### src/rtl/i2c_slave_mpu.sv
// I2C target modelling the MPU6050 register map (128 x 8, auto-increment,
// repeated START). Sensor registers 0x3B..0x48 load from a parallel sample port.
//
// Ports:
//   clk, rst_n        system clock (>= 10x SCL), async active-low reset
//   scl, sda_in       raw I2C clock / resolved SDA level (synchronised inside)
//   sda_oe            1 = pull SDA low, 0 = release
//   sample_load/data  14-byte sample; [111:104] -> 0x3B ... [7:0] -> 0x48
//   busy              addressed transaction in progress (START+match .. STOP)
//   wr_strobe/addr/data  one pulse per accepted write byte, addr/data held
`timescale 1ns/1ps
module i2c_slave_mpu #(
   parameter logic [6:0] DEV_ADDR = 7'h68,
   parameter logic [7:0] PWR_RST  = 8'h40
) (
   input  logic         clk,
   input  logic         rst_n,
   input  logic         scl,
   input  logic         sda_in,
   output logic         sda_oe,
   input  logic         sample_load,
   input  logic [111:0] sample_data,
   output logic         busy,
   output logic         wr_strobe,
   output logic [6:0]   wr_addr,
   output logic [7:0]   wr_data
);

   localparam logic [6:0] RO_ADDR = 7'h75;

   typedef enum logic [3:0] {
      S_IDLE, S_ADDR, S_ADDR_ACK, S_REG, S_REG_ACK,
      S_WDATA, S_WDATA_ACK, S_RDATA, S_RACK
   } state_t;

   state_t       r_state, w_nxt;
   logic [2:0]   r_scl_s, r_sda_s;
   logic [7:0]   r_regs [128];
   logic [7:0]   r_sh;
   logic [3:0]   r_cnt;
   logic [6:0]   r_ptr;
   logic         r_mack;
   logic         r_sda_oe, r_busy, r_wr_strobe;
   logic [6:0]   r_wr_addr;
   logic [7:0]   r_wr_data;
   logic [111:0] r_pend;
   logic         r_pend_v;

   logic w_scl, w_scl_p, w_sda, w_sda_p;
   logic w_rise, w_fall, w_start, w_stop;
   logic w_last, w_match;
   logic [7:0] w_byte, w_rd;

   // [1] is the synchronised level, [2] its previous value for edge detect
   assign w_scl   = r_scl_s[1];
   assign w_scl_p = r_scl_s[2];
   assign w_sda   = r_sda_s[1];
   assign w_sda_p = r_sda_s[2];
   assign w_rise  = w_scl & ~w_scl_p;
   assign w_fall  = ~w_scl & w_scl_p;
   assign w_start = w_scl & w_scl_p & w_sda_p & ~w_sda;
   assign w_stop  = w_scl & w_scl_p & ~w_sda_p & w_sda;
   assign w_byte  = {r_sh[6:0], w_sda};
   assign w_last  = (r_cnt == 4'd7);
   assign w_match = (w_byte[7:1] == DEV_ADDR);
   assign w_rd    = r_regs[r_ptr];

   assign sda_oe    = r_sda_oe;
   assign busy      = r_busy;
   assign wr_strobe = r_wr_strobe;
   assign wr_addr   = r_wr_addr;
   assign wr_data   = r_wr_data;

   always_ff @(posedge clk or negedge rst_n) begin
      if (!rst_n) begin
         r_scl_s <= 3'b111;
         r_sda_s <= 3'b111;
      end else begin
         r_scl_s <= {r_scl_s[1:0], scl};
         r_sda_s <= {r_sda_s[1:0], sda_in};
      end
   end

   always_ff @(posedge clk or negedge rst_n) begin
      if (!rst_n) r_state <= S_IDLE;
      else        r_state <= w_nxt;
   end

   always_comb begin
      w_nxt = r_state;
      if (w_start) begin
         w_nxt = S_ADDR;
      end else if (w_stop) begin
         w_nxt = S_IDLE;
      end else begin
         unique case (r_state)
            S_ADDR:
               if (w_rise && w_last) w_nxt = w_match ? S_ADDR_ACK : S_IDLE;
            S_ADDR_ACK:
               if (w_fall && r_sda_oe) w_nxt = r_sh[0] ? S_RDATA : S_REG;
            S_REG:
               if (w_rise && w_last) w_nxt = S_REG_ACK;
            S_REG_ACK, S_WDATA_ACK:
               if (w_fall && r_sda_oe) w_nxt = S_WDATA;
            S_WDATA:
               if (w_rise && w_last) w_nxt = S_WDATA_ACK;
            S_RDATA:
               if (w_fall && r_cnt == 4'd8) w_nxt = S_RACK;
            S_RACK:
               if (w_fall) w_nxt = r_mack ? S_IDLE : S_RDATA;
            default: w_nxt = r_state;
         endcase
      end
   end

   always_ff @(posedge clk or negedge rst_n) begin
      if (!rst_n) begin
         r_sh        <= 8'h00;
         r_cnt       <= 4'd0;
         r_ptr       <= 7'd0;
         r_mack      <= 1'b1;
         r_sda_oe    <= 1'b0;
         r_busy      <= 1'b0;
         r_wr_strobe <= 1'b0;
         r_wr_addr   <= 7'd0;
         r_wr_data   <= 8'h00;
         r_pend      <= '0;
         r_pend_v    <= 1'b0;
         for (int i = 0; i < 128; i++) r_regs[i] <= 8'h00;
         r_regs[7'h6B] <= PWR_RST;
         r_regs[RO_ADDR] <= {1'b0, DEV_ADDR};
      end else begin
         r_wr_strobe <= 1'b0;
         if (w_start) begin
            r_cnt    <= 4'd0;
            r_sda_oe <= 1'b0;
         end else if (w_stop) begin
            r_sda_oe <= 1'b0;
            r_busy   <= 1'b0;
         end else begin
            unique case (r_state)
               S_ADDR, S_REG, S_WDATA: begin
                  if (w_rise) begin
                     r_sh  <= w_byte;
                     r_cnt <= w_last ? 4'd0 : r_cnt + 4'd1;
                     if (w_last && r_state == S_ADDR && w_match)
                        r_busy <= 1'b1;
                     if (w_last && r_state == S_REG)
                        r_ptr <= w_byte[6:0];
                     if (w_last && r_state == S_WDATA) begin
                        if (r_ptr != RO_ADDR) begin
                           r_regs[r_ptr] <= w_byte;
                           r_wr_strobe   <= 1'b1;
                           r_wr_addr     <= r_ptr;
                           r_wr_data     <= w_byte;
                        end
                        r_ptr <= r_ptr + 7'd1;
                     end
                  end
               end
               // first fall drives ACK, second fall ends it
               S_ADDR_ACK, S_REG_ACK, S_WDATA_ACK: begin
                  if (w_fall) begin
                     r_cnt <= 4'd0;
                     if (!r_sda_oe) begin
                        r_sda_oe <= 1'b1;
                     end else if (r_state == S_ADDR_ACK && r_sh[0]) begin
                        r_sh     <= w_rd;
                        r_sda_oe <= ~w_rd[7];
                     end else begin
                        r_sda_oe <= 1'b0;
                     end
                  end
               end
               S_RDATA: begin
                  if (w_rise) r_cnt <= r_cnt + 4'd1;
                  if (w_fall) begin
                     if (r_cnt == 4'd8) begin
                        r_sda_oe <= 1'b0;
                     end else begin
                        r_sda_oe <= ~r_sh[6];
                        r_sh     <= {r_sh[6:0], 1'b0};
                     end
                  end
               end
               S_RACK: begin
                  if (w_rise) begin
                     r_mack <= w_sda;
                     if (!w_sda) r_ptr <= r_ptr + 7'd1;
                  end
                  if (w_fall && !r_mack) begin
                     r_sh     <= w_rd;
                     r_sda_oe <= ~w_rd[7];
                     r_cnt    <= 4'd0;
                  end
               end
               default: ;
            endcase
         end
         // samples never land mid-transaction; a deferred one lands at STOP
         if (w_stop) begin
            if (r_pend_v)
               for (int k = 0; k < 14; k++)
                  r_regs[7'(59 + k)] <= r_pend[111 - 8*k -: 8];
            r_pend_v <= 1'b0;
         end
         if (sample_load) begin
            if (r_busy && !w_stop) begin
               r_pend   <= sample_data;
               r_pend_v <= 1'b1;
            end else begin
               for (int k = 0; k < 14; k++)
                  r_regs[7'(59 + k)] <= sample_data[111 - 8*k -: 8];
            end
         end
      end
   end

endmodule

### config.mk
export PLATFORM = ihp-sg13g2
export DESIGN_NAME = i2c_slave_mpu
export DESIGN_NICKNAME = d
export VERILOG_FILES = /design/src/rtl/i2c_slave_mpu.sv
export SDC_FILE = /design/constraint.sdc
export NUM_CORES = 2
export LEC_CHECK = 0
export ABC_CLOCK_PERIOD_IN_PS = 4900
export BUFFER_PORTS_ARGS = -buffer_cell sg13g2_buf_2
export CORE_MARGIN = 20
export CORE_UTILIZATION = 45
export DETAILED_ROUTE_END_ITERATION = 12
export PLACE_DENSITY = 0.67
export SETUP_SLACK_MARGIN = 0.4
export SYNTH_ARGS = -nofsm -noshare
export SYNTH_HDL_FRONTEND = slang
export SYNTH_SLANG_ARGS = --single-unit
export TNS_END_PERCENT = 30
### constraint.sdc
create_clock -name clk -period 4.9 [get_ports clk]
set_input_delay 0.49 -clock clk [delete_from_list [all_inputs] [get_ports clk]]
set_output_delay 0.49 -clock clk [all_outputs]
set_load 0.01 [all_outputs]
Word-level counts from Yosys, hierarchy flattened
Index checks and enable logic that the tools add are counted.
{"block": "totals", "ff_bits": 1184, "input_bits": 117, "out_inout_bits": 18, "word_cells": 305}
{"block": "classes", "addsub": 2, "magnitude_cmp": 2, "eq_ne": 37, "mux": 73, "bitwise_logic": 16, "reduce_logical": 33}
{"op": "$mux W552", "count": 6}
{"op": "$bwmux W1024", "count": 1}
{"op": "$mux W40", "count": 4}
{"op": "$mux W7", "count": 12}
{"op": "$mux W4", "count": 16}
{"op": "$bmux W8 S7", "count": 1}
{"op": "$demux W8 S7", "count": 1}
{"op": "$ne A4 B4 Y1 const B", "count": 10}
{"op": "$pmux W4 S7", "count": 1}
{"op": "$pmux W7 S4", "count": 1}
{"op": "$mux W8", "count": 3}
{"op": "$mux W1", "count": 21}
{"op": "$eq A4 B3 Y1 const B", "count": 5}
{"op": "$ne A2 B2 Y1 const B", "count": 10}
{"op": "$pmux W4 S4", "count": 1}
{"op": "$ne A3 B3 Y1 const B", "count": 5}
{"op": "$pmux W7 S2", "count": 1}
{"op": "$reduce_and A4 Y1", "count": 3}
{"op": "$reduce_and A6 Y1", "count": 2}
{"op": "$logic_and A1 B1 Y1", "count": 11}
{"op": "$reduce_and A10 Y1", "count": 1}
{"op": "$reduce_bool A5 Y1", "count": 2}
{"op": "$reduce_bool A9 Y1", "count": 1}
{"op": "$eq A4 B2 Y1 const B", "count": 2}
{"op": "22 further kinds", "count": 42}

Logic depth before layout (Yosys ltp)
{"block": "depth", "word_depth": 16, "ltp_mapped": 16}

Worst setup path after synthesis
OpenSTA, ideal clock, no wires.
{"block": "synth_timing", "path_kind": "reg-to-reg", "from": "reg r_cnt[0]", "to": "reg r_regs[89] (netlist bit)", "setup_ps": 122, "arrival_time_ps": 1531, "required_time_ps": 4778, "slack_ps": 3247, "path_stages_with_launch": 16, "n_path_buf": 7, "period_less_slack_ps": 1653, "cell_sequence": "dfrbpq_1 buf_16 nand3_1 buf_4 nor3_2 and3_1 buf_8 o21ai_1 buf_8 inv_16 buf_16 nand2_2 buf_4 nor2_1 buf_8 mux2_1"}
{"block": "synth_between", "elab_chain_cells": 3}
{"item": "from (decl)", "line_no": "40", "source": "logic [3:0] r_cnt;"}
{"item": "from (signal assigned)", "line_no": "145", "source": "r_cnt <= w_last ? 4'd0 : r_cnt + 4'd1;"}
{"item": "from (signal assigned)", "line_no": "176", "source": "if (w_rise) r_cnt <= r_cnt + 4'd1;"}
{"item": "$eq A4 B3 Y1", "line_no": "64", "source": "assign w_last = (r_cnt == 4'd7);"}
{"item": "$logic_and A1 B1 Y1", "line_no": "150", "source": "if (w_last && r_state == S_WDATA) begin"}
{"item": "$reduce_and A6 Y1 (no source line)"}
{"item": "to (signal, indexed assignment)", "line_no": "131", "source": "r_regs[RO_ADDR] <= {1'b0, DEV_ADDR};"}
{"item": "to (signal, indexed assignment)", "line_no": "152", "source": "r_regs[r_ptr] <= w_byte;"}
{"item": "to (signal, indexed assignment)", "line_no": "204", "source": "r_regs[7'(59 + k)] <= r_pend[111 - 8*k -: 8];"}
{"item": "to (decl)", "line_no": "38", "source": "logic [7:0] r_regs [128];"}
No other way between the ends.
A chain may end at the register's enable or synchronous reset.

Worst setup path after layout
{"block": "layout_timing", "from": "reg r_ptr[1]", "to": "reg r_sh[4]"}
{"block": "layout_between", "elab_chain_cells": 8, "word_cells_on_any_way": 9, "cone_classes": "mux (8); bitwise (1)"}
{"item": "from (decl)", "line_no": "41", "source": "logic [6:0] r_ptr;"}
{"item": "from (signal assigned)", "line_no": "149", "source": "r_ptr <= w_byte[6:0];"}
{"item": "from (signal assigned)", "line_no": "157", "source": "r_ptr <= r_ptr + 7'd1;"}
{"item": "from (signal assigned)", "line_no": "189", "source": "if (!w_sda) r_ptr <= r_ptr + 7'd1;"}
{"item": "$not A7 Y8 (implied by the code) (*)", "line_no": "66", "source": "assign w_rd = r_regs[r_ptr];"}
{"item": "$bmux W8 S7 (*)", "line_no": "66"}
{"item": "$mux W8 (implied by the code) (*) (2 in series)", "line_no": "66"}
{"item": "$mux W7", "line_no": "167", "source": "end else if (r_state == S_ADDR_ACK && r_sh[0]) begin"}
{"item": "$mux W7", "line_no": "165", "source": "if (!r_sda_oe) begin"}
{"item": "$mux W7", "line_no": "163", "source": "if (w_fall) begin"}
{"item": "$pmux W7 S4 (*)", "line_no": "141", "source": "unique case (r_state)"}
{"item": "to (signal assigned)", "line_no": "144", "source": "r_sh <= w_byte;"}
{"item": "to (signal assigned)", "line_no": "168", "source": "r_sh <= w_rd;"}
{"item": "to (signal assigned)", "line_no": "182", "source": "r_sh <= {r_sh[6:0], 1'b0};"}
{"item": "to (decl)", "line_no": "39", "source": "logic [7:0] r_sh;"}
Every way passes the cells marked *; elsewhere a longest branch is shown, timed or not. The select of a mux whose other input is x is not followed.

==> summary.txt <==
Outcome
  – Status: complete, but fails checks
  – Failing checks: max-fanout violations

Placement
  – Post-DP HPWL: 161.4 mm
  – Final Wtd Congestion: 0.5095
  – Port bufs: 62

Route
  – Starting DRT DRC Count: 2,514
  – Routed Antenna Nets: 0
  – Post-DR vias/cell: 7.564
  – DR vias: 39,160
  – DRT Metal2 WL: 102.8 mm
  – Drt pass-1 iters: 5
  – Routed wl Metal4: 10.89 mm
  – Metal3 wire len: 101.4 mm
  – Wire per inst: 41.79 um
  – DRC: 0
  – Final WL: 216.4 mm

Synth
  – Syn Std Cell Area: 94,950 sq um
  – Post-synthesis simple-gate area fraction: 0.1020
  – Average cell area after synthesis: 20.28 sq um
  – Yosys warnings: 1
  – Compound-Gate Fraction of Synth Area: 0.1230
  – Synth Net Count: 4,798
  – Multiplexer area fraction after synthesis: 0.1435
  – Sequential area share after synthesis: 0.5697
  – Yosys cell types: 36
  – FF+latch count, synth: 1,104
  – Main combinational cell family by area after synthesis: multiplexers
  – Xor and xnor area share after synthesis: 0.0001529
  – Cell count after synthesis: 4,681

Clock network
  – Post-CTS sizing: 0
  – Root Buffer: buf_16
  – Post-CTS Setup Repair Bufs: 0
  – H-tree Lvls: 5
  – Num CTS Buffers: 187
  – TritonCTS clock tree: done
  – CTS Sinks: 1,104
  – CTS hold repair buffers: 0
  – Worst skew pair latency: 0.42 ns
  – Clock buffer depth: 4
  – Clk slew on worst S/H paths: 0.03 ns

Final layout
  – Most common cell after layout, fill and taps aside: dfrbpq_1
  – Area of the multi-input gates: 35,010 sq um
  – Share of post-route cells with drive strength above 1: 0.07358
  – Nets: 5,287
  – Seq. cell area: 54,080 sq um
  – Antenna Diode Count: 0
  – Most frequent cells in the layout: dfrbpq_1, buf_1, o21ai_1, nand2_1, mux2_1
  – # fillers: 11,100
  – Layout area overhead: 9.729%

Critical path
  – Most used cell, CP: buf_1
  – CP endpoint kind: register
  – Worst path required time: 5.19 ns
  – Critical Path AT: 3.69 ns
  – Worst setup path class: reg2reg
  – CP max-delay cell: a221oi_1
  – Slowest stage delay, CP: 0.38 ns
  – Crit-path max FO: 8
  – Crit start category: register
  – CP cell instances: buf_2 -> buf_1 -> and2_1 -> buf_1 -> and2_1 -> buf_1 -> buf_1 -> a22oi_1 -> nand4_1 -> nand3_1 -> a221oi_1 -> nor4_1 -> o21ai_1

STA
  – Fmax: 0.2941 GHz
  – RSZ-0062 raised after global routing: false
  – Period minus WS final: 3.401 ns
  – Tightest Pin Transition: 0.9520 ns
  – # setup viols final: 0
  – Max-slew headroom: 0.6203
  – Setup total negative slack: 0 ns
  – Max Slew Vio Count: 0
  – Post-route clock skew: 0.01900 ns
  – Max-fanout violation count: 1
  – Fin crit share: 0.6940
  – Final Hold Fails: 0

Die
  – # rows: 120
  – Die Span Y: 499.3 um
  – Boundary pin count: 135
  – Starting Density: 0.4562
  – Core box area: 208,100 sq um
  – Die width: 499.3 um
  – Tap cells: 0
  – Full die area: 249,300 sq um

Global route
  – Total congestion overflow: 0
  – First-pass GRT wire length: 316.5 mm
  – Initial antenna violation count: 0
  – Global-route usage over all layers: 0.1086
  – Vias in the first global route: 39,800
  – Largest net degree at the start of global routing: 17

Power
  – Total power: 24.40 mW
  – Pwr/cell area: 234.2 nW/um^2
  – Worst VDD drop: 8.049 mV
  – Lkg Pwr: 7230 nW

Flow run
  – Max_cap viols: 0

Worst hold path
  – Hold crit path type: in2reg
Yosys cell counts (all sizes together):
cell type	count	area [sq um]
buf	496	5625
or2	18	163.3
nand2	727	5599
nor2b	19	172.4
nand3b	3	38.10
mux4	61	2324
mux2	623	11300
nand3	76	689.5
and2	32	297.6
nor3	18	192.3
a21oi	146	1325
a221oi	68	987.0
inv	36	232.2
nor2	130	965.3
o21ai	671	6087
and4	4	58.06
a22oi	289	3135
or4	2	29.03
nand2b	74	671.3
or3	3	38.10
nand4	42	457.2
xnor2	1	14.52
nor4	19	206.8
and3	8	101.6
a21o	11	139.7
dfrbpq	1104	54080
logic make-up (layout without fill, tap and decap cells):
| kind of cell | count (synthesis) | in the layout |
|---|---|---|
| flip-flops | 1104 | 1104 |
| XOR/XNOR | 1 | 1 |
| AND/OR/NAND/NOR | 1175 | 1175 |
| multiplexers | 684 | 684 |
| AO/OA/AOI/OAI | 1185 | 1185 |
| buffers and inverters | 532 | 1029 |
per-stage QoR:
step,area [sq um],cells,setup WS (ns),hold WS (ns),utilization
after detailed placement,95250,4981,1.654,0.1863,0.4576
after global placement,95250,4981,1.677,0.1842,0.4576
after global routing,104200,5178,1.369,0.07974,0.5005
final,104200,5178,1.499,0.1904,0.5005
after floorplan,94950,4681,3.247,0.1836,-
after CTS,104200,5178,1.644,0.08836,0.5005
layer usage:
layer	part of all wire	global-route usage
Metal2	0.48	0.2490
Metal3	0.47	0.1848
Metal4	0.050	0.005002
Metal5	0.0058	0.001550
report_power, final:
part	internal, mW	total, mW	switching (mW)
registers	12.3	12.4	0.0883
logic	0.843	3.29	2.45
clock network	5.85	8.71	2.86
worst max-delay path, delay by kind of cell (launching register included):
kind | cells | cell delay [ns]
buf+inv | 5 | 1.38
flops | 1 | 0.29
compound gates | 3 | 0.61
simple gates | 5 | 0.96
area by class of cell:
class                      instances  area share
sequential                      1104      0.5191
multi-input combinational       3045      0.3360
clock buffer                     197     0.08577
timing repair buffer             796     0.05688
inverter                          36    0.002229
final timing paths:
check                                 from           to  slack [ns]  cells past startpoint
worst max-delay path              r_ptr[1]      r_sh[4]        1.50                     13
worst min-delay path                   scl   r_scl_s[0]        0.19                      2
worst max register to register    r_ptr[1]      r_sh[4]        1.50                     13
worst min register to register  r_scl_s[0]   r_scl_s[1]        0.19                      0
max in group asynchronous            rst_n  r_regs[139]        2.97                      8
min in group asynchronous            rst_n  r_regs[109]        0.54                      2
state kept, by name (all words and copies together) (netlist names):
name       flops
busy           1
r_cnt          4
r_mack         1
r_pend        40
r_pend_v       1
r_ptr          7
r_regs      1016
r_scl_s        3
r_sda_s        3
r_sh           7
r_state        4
sda_oe         1
wr_addr        7
wr_data        8
wr_strobe      1
(Power assumes the default switching activity.)
